[src/rtl/uart_rx_deframer.sv]
// uart_rx_deframer
// Pulls framed packets (SYNC, LEN, payload, CSUM) out of the UART receive
// byte stream. Payload is held in a local buffer until the checksum has been
// verified, then drained over a ready/valid byte interface with a last flag.
//
// state     | meaning
// ----------+---------------------------------------------------------------
// S_SYNC    | hunting for SYNC_BYTE, everything else ignored
// S_LEN     | next byte is the payload length
// S_PAYLOAD | storing payload bytes into the buffer, accumulating checksum
// S_CSUM    | next byte is the checksum, decides accept/discard
// S_DRAIN   | streaming the verified payload downstream, new bytes dropped
module uart_rx_deframer #(
  parameter int          CLK_HZ    = 12_500_000,
  parameter int          BAUDRATE  = 115200,
  parameter logic [7:0]  SYNC_BYTE = 8'hA5,
  parameter int          MAX_LEN   = 64,
  parameter int          TIMEOUT   = (CLK_HZ / BAUDRATE) * 40
) (
  input  logic        clk,
  input  logic        rst,
  input  logic [7:0]  rx_data,
  input  logic        rx_valid,
  output logic [7:0]  m_data,
  output logic        m_valid,
  input  logic        m_ready,
  output logic        m_last,
  output logic        frame_ok,
  output logic        frame_err,
  output logic [1:0]  err_code,
  output logic [15:0] drop_count
);

  // Length register must hold MAX_LEN itself; buffer index only needs 0..MAX_LEN-1.
  // MAX_LEN is assumed to fit in the 8-bit LEN field.
  localparam int LW = $clog2(MAX_LEN + 1);
  localparam int PW = (MAX_LEN > 1) ? $clog2(MAX_LEN) : 1;
  localparam int TW = (TIMEOUT > 1) ? $clog2(TIMEOUT) : 1;

  localparam logic [TW-1:0] TMO_LOAD  = TW'(TIMEOUT - 1);
  localparam logic [8:0]    MAX_LEN_V = 9'(MAX_LEN);

  localparam logic [1:0] ERR_LEN  = 2'd1;
  localparam logic [1:0] ERR_CSUM = 2'd2;
  localparam logic [1:0] ERR_TMO  = 2'd3;

  typedef enum logic [2:0] {
    S_SYNC,
    S_LEN,
    S_PAYLOAD,
    S_CSUM,
    S_DRAIN
  } state_t;

  state_t          state_q;
  state_t          state_d;

  logic            rx_valid_q;
  logic            byte_stb;

  logic [LW-1:0]   len_q;
  logic [LW-1:0]   wr_ptr_q;
  logic [LW-1:0]   rd_ptr_q;
  logic [7:0]      acc_q;
  logic [7:0]      csum_sum;
  logic [TW-1:0]   tmo_cnt_q;
  logic [7:0]      buf_mem [MAX_LEN];

  logic            in_frame;
  logic            tmo_hit;
  logic            len_bad;
  logic            csum_good;
  logic            pay_done;
  logic            last_beat;
  logic            rd_hs;

  logic            ok_set;
  logic            err_set;
  logic [1:0]      err_val;

  // One byte per rising edge of the level-style rx_valid. The delayed copy
  // resets high so a valid already asserted at reset exit is not taken.
  assign byte_stb = rx_valid & ~rx_valid_q;

  assign in_frame  = (state_q == S_LEN) | (state_q == S_PAYLOAD) | (state_q == S_CSUM);
  assign tmo_hit   = in_frame & ~byte_stb & (tmo_cnt_q == '0);
  assign len_bad   = (rx_data == 8'd0) | ({1'b0, rx_data} > MAX_LEN_V);
  assign csum_sum  = acc_q + rx_data;
  assign csum_good = (csum_sum == 8'd0);
  assign pay_done  = (wr_ptr_q == len_q - LW'(1));
  assign last_beat = (rd_ptr_q == len_q - LW'(1));

  // The buffer read is combinational, so data and last follow rd_ptr directly
  // and stay put while the consumer stalls.
  assign m_valid = (state_q == S_DRAIN);
  assign m_last  = m_valid & last_beat;
  assign m_data  = m_valid ? buf_mem[rd_ptr_q[PW-1:0]] : 8'h00;
  assign rd_hs   = m_valid & m_ready;

  // Edge detector history for rx_valid.
  always_ff @(posedge clk or negedge rst) begin
    if (!rst) begin
      rx_valid_q <= 1'b1;
    end else begin
      rx_valid_q <= rx_valid;
    end
  end

  // FSM state register.
  always_ff @(posedge clk or negedge rst) begin
    if (!rst) begin
      state_q <= S_SYNC;
    end else begin
      state_q <= state_d;
    end
  end

  // Next-state decode plus accept/discard decisions; timeout overrides the
  // per-state decode but never coincides with a byte strobe.
  always_comb begin
    state_d = state_q;
    ok_set  = 1'b0;
    err_set = 1'b0;
    err_val = ERR_LEN;
    case (state_q)
      S_SYNC: begin
        if (byte_stb && (rx_data == SYNC_BYTE)) begin
          state_d = S_LEN;
        end
      end
      S_LEN: begin
        if (byte_stb) begin
          if (len_bad) begin
            err_set = 1'b1;
            err_val = ERR_LEN;
            state_d = S_SYNC;
          end else begin
            state_d = S_PAYLOAD;
          end
        end
      end
      S_PAYLOAD: begin
        if (byte_stb && pay_done) begin
          state_d = S_CSUM;
        end
      end
      S_CSUM: begin
        if (byte_stb) begin
          if (csum_good) begin
            ok_set  = 1'b1;
            state_d = S_DRAIN;
          end else begin
            err_set = 1'b1;
            err_val = ERR_CSUM;
            state_d = S_SYNC;
          end
        end
      end
      S_DRAIN: begin
        if (rd_hs && last_beat) begin
          state_d = S_SYNC;
        end
      end
      default: begin
        state_d = S_SYNC;
      end
    endcase
    if (tmo_hit) begin
      err_set = 1'b1;
      err_val = ERR_TMO;
      state_d = S_SYNC;
    end
  end

  // Length, checksum accumulator and buffer pointers.
  always_ff @(posedge clk or negedge rst) begin
    if (!rst) begin
      len_q    <= '0;
      acc_q    <= 8'h00;
      wr_ptr_q <= '0;
      rd_ptr_q <= '0;
    end else begin
      if (byte_stb && (state_q == S_LEN)) begin
        len_q    <= rx_data[LW-1:0];
        acc_q    <= rx_data;
        wr_ptr_q <= '0;
      end
      if (byte_stb && (state_q == S_PAYLOAD)) begin
        acc_q    <= acc_q + rx_data;
        wr_ptr_q <= wr_ptr_q + LW'(1);
      end
      if (byte_stb && (state_q == S_CSUM)) begin
        rd_ptr_q <= '0;
      end
      if (rd_hs) begin
        rd_ptr_q <= rd_ptr_q + LW'(1);
      end
    end
  end

  // Payload storage; contents are don't-care until written, so no reset.
  always_ff @(posedge clk) begin
    if (byte_stb && (state_q == S_PAYLOAD)) begin
      buf_mem[wr_ptr_q[PW-1:0]] <= rx_data;
    end
  end

  // Inter-byte timeout: down-counter reloaded on every byte and whenever no
  // frame is being assembled; terminal count at zero.
  always_ff @(posedge clk or negedge rst) begin
    if (!rst) begin
      tmo_cnt_q <= TMO_LOAD;
    end else if (byte_stb || !in_frame) begin
      tmo_cnt_q <= TMO_LOAD;
    end else if (tmo_cnt_q != '0) begin
      tmo_cnt_q <= tmo_cnt_q - TW'(1);
    end
  end

  // Status pulses, sticky error cause and saturating overrun counter.
  always_ff @(posedge clk or negedge rst) begin
    if (!rst) begin
      frame_ok   <= 1'b0;
      frame_err  <= 1'b0;
      err_code   <= 2'd0;
      drop_count <= 16'h0000;
    end else begin
      frame_ok  <= ok_set;
      frame_err <= err_set;
      if (err_set) begin
        err_code <= err_val;
      end
      if (byte_stb && (state_q == S_DRAIN) && (drop_count != 16'hFFFF)) begin
        drop_count <= drop_count + 16'd1;
      end
    end
  end

endmodule
[config.mk]
export PLATFORM = asap7
export DESIGN_NAME = uart_rx_deframer
export DESIGN_NICKNAME = d
export VERILOG_FILES = /design/src/rtl/uart_rx_deframer.sv
export SDC_FILE = /design/constraint.sdc
export NUM_CORES = 1
export LEC_CHECK = 0
export BUFFER_PORTS_ARGS = -buffer_cell BUFx4_ASAP7_75t_R
export CAP_MARGIN = 25
export CORE_MARGIN = 1.2
export CORE_UTILIZATION = 55
export CORNER = BC
export DETAILED_ROUTE_END_ITERATION = 8
export PLACE_DENSITY = 0.73
export SLEW_MARGIN = 10
export SYNTH_ARGS = -nofsm -noshare
export SYNTH_HDL_FRONTEND = slang
export SYNTH_SLANG_ARGS = --single-unit
[constraint.sdc]
# times in ps, capacitances in fF
create_clock -name clk -period 583 [get_ports clk]
set_clock_uncertainty 20 [all_clocks]
set_input_delay 174.9 -clock clk [delete_from_list [all_inputs] [get_ports clk]]
set_output_delay 174.9 -clock clk [all_outputs]
set_load 1 [all_outputs]
== Yosys cells after proc, flatten, opt, wreduce, memory -nomap -nowiden ==
Memories as Yosys holds them, arrays and structs flattened.
Index checks and enable logic that the tools add are counted.
Word-level totals
  register bits after elaboration: 66
  memory bits (writable): 512
  output and inout port bits: 30
  logic and storage cells: 94
  memories kept: 1
Cells by class
  add/subtract/negate cells: 6
  magnitude comparators: 1
  equality and inequality tests: 13
  muxes and demuxes: 33
  bitwise logic cells: 10
  reduce and logical (&&, ||, !) cells: 19
Memory list
  buf_mem: words 64, width 8, rd ports 1, clocked after Yosys merged registers in 0, write ports 1, RTL line 67  | logic [7:0] buf_mem [MAX_LEN];
Operators by type and width (count)
  7-bit 2-to-1 mux: 4
  13-bit 2-to-1 mux: 2
  8-bit 2-to-1 mux: 3
  3-bit 2-to-1 mux: 7
  16-bit by 1-bit adder with 16-bit output (second input constant): 1
  8-bit zero test: 2
  16-bit != test (second input constant): 1
  3-bit one-hot mux with 5 select lines: 1
  7-bit by 1-bit adder with 7-bit output (second input constant): 2
  7-bit equality test: 2
  13-bit zero test: 1
  13-bit nonzero test: 1
  13-bit by 1-bit subtractor with 13-bit output (second input constant): 1
  1-bit 2-to-1 mux: 10
  2-bit 2-to-1 mux: 5
  3-bit != test (second input constant): 3
  8-bit adder: 1
  8-bit equality test (second input constant): 1
  8-bit by 7-bit > comparator with 1-bit output (second input constant): 1
  1-bit logical AND: 8
  7-bit by 1-bit subtractor with 7-bit output (second input constant): 1
  3-bit by 2-bit equality test with 1-bit output (second input constant): 2
  2-bit nonzero test: 3
  1-bit bitwise AND: 5
  other kinds (11): 14

== Longest topological paths before layout ==
  depth in word-level cells: 7
  gate-level depth with buffers: 12
  gate-level depth less buffers: 11

== Worst setup path before layout ==
Ideal clock, no wire load.
  path kind: input to register
  start: input port rx_data[0]
  end: register err_code[1]
  setup time: 14.8 ps
  data arrival time: 420.9 ps
  data required time: 548.2 ps
  setup slack: 127.4 ps
  stages on the path: 12
  path through: INVx1 -> OR2x2 -> BUFx2 -> FAx1 -> OR2x2 -> AO21x1 -> AO221x1 -> OA211x2 -> XNOR2x2 -> AND5x1 -> AO22x1 -> AO222x2
Between the ends
  word-level cells in the longest chain between the ends: 6
  elaborated cells between the ends (all ways): 15
  classes of those cells: add/sub: 1; order compare: 1; mux: 10; bitwise: 1; reduce/logical: 2
Ends and longest elaborated chain
  from (decl): RTL line 22  | input logic [7:0] rx_data,
  8-bit adder (tied with other cells): RTL line 88  | assign csum_sum = acc_q + rx_data;
  8-bit zero test / 1-bit bitwise OR (equally long branches): RTL line 89, 87
  1-bit 2-to-1 mux (tied with other cells): RTL line 149  | if (csum_good) begin
  1-bit 2-to-1 mux (tied with other cells): RTL line 148  | if (byte_stb) begin
  1-bit one-hot mux with 2 select lines / 2-bit 2-to-1 mux (equally long branches)
  1-bit 2-to-1 mux / 2-bit 2-to-1 mux (equally long branches): RTL line 168  | if (tmo_hit) begin
  to (signal assigned): RTL line 231  | err_code <= err_val;
  to (decl): RTL line 30  | output logic [1:0] err_code,
Several ways; a longest one is shown, not always the timed one.
A chain may end at the register's enable or synchronous reset.

== Final worst setup path ==
  start: register rd_ptr_q[1]
  end: output port m_data[1]
Between the ends
  word-level cells in the longest chain between the ends: 2
Ends and longest elaborated chain
  from (decl): RTL line 63  | logic [LW-1:0] rd_ptr_q;
  from (signal assigned): RTL line 196  | rd_ptr_q <= rd_ptr_q + LW'(1);
  memory 64 x 8 bit
  8-bit 2-to-1 mux: RTL line 97  | assign m_data = m_valid ? buf_mem[rd_ptr_q[PW-1:0]] : 8'h00;
  to (decl): RTL line 24  | output logic [7:0] m_data,
No other way between the ends.

==> results.toml <==
[finish]
area_growth_pct = 3.53
diodes = 0
drive_gt1_share_pct = 22.6
num-nets-final = 3180
nFillCells = 3722
stdcell_area_um2 = 426

[worst_setup_path]
crit_path_end_kind = "primary output"
critPathBufInv = 3
worstSetupStartpointType = "register"
path_class = "register to primary output"
worstPathRequired_ps = 388
path_depth = 8
crit_chain = "BUFx6f -> BUFx4f -> OA211x2 -> OA211x2 -> AO21x1 -> OA21x2 -> AO32x1 -> BUFx4"
crit_family = "compound AO/OA/AOI/OAI gates"
crit_fanout = 49
rrSetupSlack_ps = 186
cpPeakStageDelay_ps = 61
slowest_stage = "OA211x2"
cp_common_cell = "OA211x2"
crit_arrival_ps = 381
rr_worst_depth = 8

[grt]
grt_pass1_wl_mm = 13.5
grtUsageTotal_pct = 11.6
grt_max_degree = 79
overflow = 0
grt_pass1_vias = 24800

[routing]
ant_nets = 0
drt_wl_total_mm = 8.95
dr_wl_m4_um = 859
drt_iter0_drc = 575
wirelength_m2_mm = 3.34
drc = 0
wl_per_cell_um = 2.60
viasPerCell = 8.15
first_pass_iters = 4
dr_wl_m3_mm = 4.61
vias = 28100

[power]
power_leakage_nw = 296
power.density_mw_per_mm2 = 7840
peakVddDrop_v = 0.00666

[placed_design]
gp_congestion = 0.576
dpl_cell_area_um2 = 410
hpwl_mm = 5.52
portBuffers = 41

[clock_tree]
cts_sinks = 578
cts_hold_buf = 0
root_buffer = "BUFx8"
cts.path.max_buffers = 3
cts-htree-levels = 1
tritoncts = "built"
clk_pin_slew_ps = 16
numCtsBuffers = 30
clk_latency_ps = 81

[run]
drv_cap = 0

[yosys]
synthCells = 3254
post_synth_num_cell_types = 36
synth_area_um2 = 411
synth-seq-area-share_pct = 42.4
ys_ff_latch = 578
synthFlopType = "DFFHQNx1"
async_flop_share_pct = 11.4
ys_warn_count = 1
post_synth.cell_area_avg_um2 = 0.126

[status]
outcome = "completed"

[timing]
grt_setup_unrepaired = "no"
finalHoldViolations = 0
worst_pin_slew_ps = 196
max_freq_ghz = 1.74
setup_viol = 0
drv_slew = 0
relSlewSlack_pct = 38.8
period_share_pct = 98.8
fin_crit_ps = 576
final.setup.tns_ps = 0

[hold_path]
hold_class = "register to register"
whs_path_depth = 1

[die]
die_h_um = 29.7
die_x_um = 29.7
core-area_um2 = 736
placement_rows = 100
initial_core_util_pct = 55.9
pin_count = 42
die-area_um2 = 885
state kept, by name, summed over array words and instances, names as in the netlist:
signal	flops
tmo_cnt_q	13
rx_valid_q	1
len_q	7
wr_ptr_q	7
rd_ptr_q	7
frame_ok	1
state_q	3
frame_err	1
acc_q	8
err_code	2
buf_mem	512
drop_count	16
final cells by class:
cell class	count	area, µm²	area share, %
clock inverters	10	1.63	0.383
multi-input cells	2196	208	48.8
tie cells	66	2.89	0.678
flip-flops and latches	578	174	40.9
clock buffers	45	12.6	2.95
inverters	209	9.19	2.16
repair buffers	86	9.97	2.34
well taps	251	7.32	1.72
worst paths after layout:
path | startpoint | end
worst max-delay path | rd_ptr_q[1] | m_data[1]
max in group asynchronous | rst | rx_valid_q
worst min-delay path | err_code[0] | err_code[0]
min in group asynchronous | rst | tmo_cnt_q[5]
worst max register to register | state_q[1] | buf_mem[14][5]
worst min register to register | err_code[0] | err_code[0]
what timing repair did:
item                                    CTS  global route
setup buffers                             0             3
gates cloned                              0             4
endpoints found under the hold margin     0             0
pin swaps                                 0             5
gates resized for setup                   1            15
endpoints found under the setup margin    1             8
metal layers:
metal  track usage (%)  vias up  share of wire, %
M2                27.7    15700                37
M1                   -    10600                 -
M6                   0        0                 0
M3                25.3     1587                51
M4                1.70      127               9.6
M5                1.29        0               1.6
M7                   0        -                 0
cell families after synthesis:
logic type	share of synthesized area, %
AO/OA/AOI/OAI	26.1
AND/OR/NAND/NOR	22.6
flip-flops	42.4
buffers and inverters	7.05
XOR/XNOR	1.68
adder cells (fa/ha/maj)	0.145
other	0.0106
layout by cell type (no fill, tap or decap), drive strengths merged:
| master | count |
|---|---|
| AO21 | 644 |
| DFFHQN | 512 |
| NOR2 | 450 |
| INV | 216 |
| NAND2 | 215 |
| OA211 | 195 |
| AND2 | 187 |
| BUF | 131 |
| OA21 | 130 |
| OAI21 | 97 |
| OR3 | 89 |
| AND3 | 68 |
| DFFASRHQN | 66 |
| TIEHI | 66 |
| XNOR2 | 37 |
| OR2 | 18 |
| AND4 | 16 |
| AO32 | 9 |
| AO221 | 6 |
| XOR2 | 6 |
| AND5 | 4 |
| AOI21 | 4 |
| AO22 | 4 |
| OR4 | 4 |
| MAJ | 3 |
| AO222 | 3 |
| CKINVDC | 3 |
| NOR3 | 2 |
| OA222 | 1 |
| OAI22 | 1 |
| OR5 | 1 |
| AOI22 | 1 |
| FA | 1 |
per-stage QoR:
| stage | hold slack, ps | setup slack [ps] | utilization [%] | total power, W | instances |
|---|---|---|---|---|---|
| 2_1_floorplan | 17.3 | 127 | - | 0.00215 | 3319 |
| 3_3_place_gp | 18.6 | 87.2 | 55.7 | 0.00220 | 3378 |
| 3_5_place_dp | 19.6 | 89.5 | 55.7 | 0.00220 | 3378 |
| 4_1_cts | 19.7 | 2.31 | 57.6 | 0.00334 | 3433 |
| 5_1_grt | 21.3 | 0.167 | 57.8 | 0.00341 | 3441 |
| 6_report | 19.9 | 6.95 | 57.8 | 0.00334 | 3441 |
report_power, final:
part | internal (W) | switching [W]
clock network | 0.000630 | 0.000551
registers | 0.00155 | 0.0000799
logic | 0.000274 | 0.000251
Yosys cell counts, types with 6 or more instances:
cell type | n | area share [%]
AO21x1 | 644 | 14
DFFHQNx1 | 512 | 36
NOR2x1 | 450 | 9.6
BUFx2 | 260 | 4.6
NAND2x1 | 215 | 4.6
INVx1 | 209 | 2.2
OA211x2 | 195 | 5.5
AND2x2 | 184 | 3.9
OA21x2 | 130 | 3.2
OAI21x1 | 97 | 2.8
OR3x1 | 89 | 1.9
AND3x1 | 68 | 1.4
DFFASRHQNx1 | 66 | 6.1
XNOR2x2 | 36 | 1.4
OR2x2 | 18 | 0.38
AND4x1 | 16 | 0.40
AO32x1 | 9 | 0.26
BUFx3 | 9 | 0.19
AO221x1 | 6 | 0.21
XOR2x2 | 6 | 0.23
Note: power is estimated with default switching activity, not from simulation.
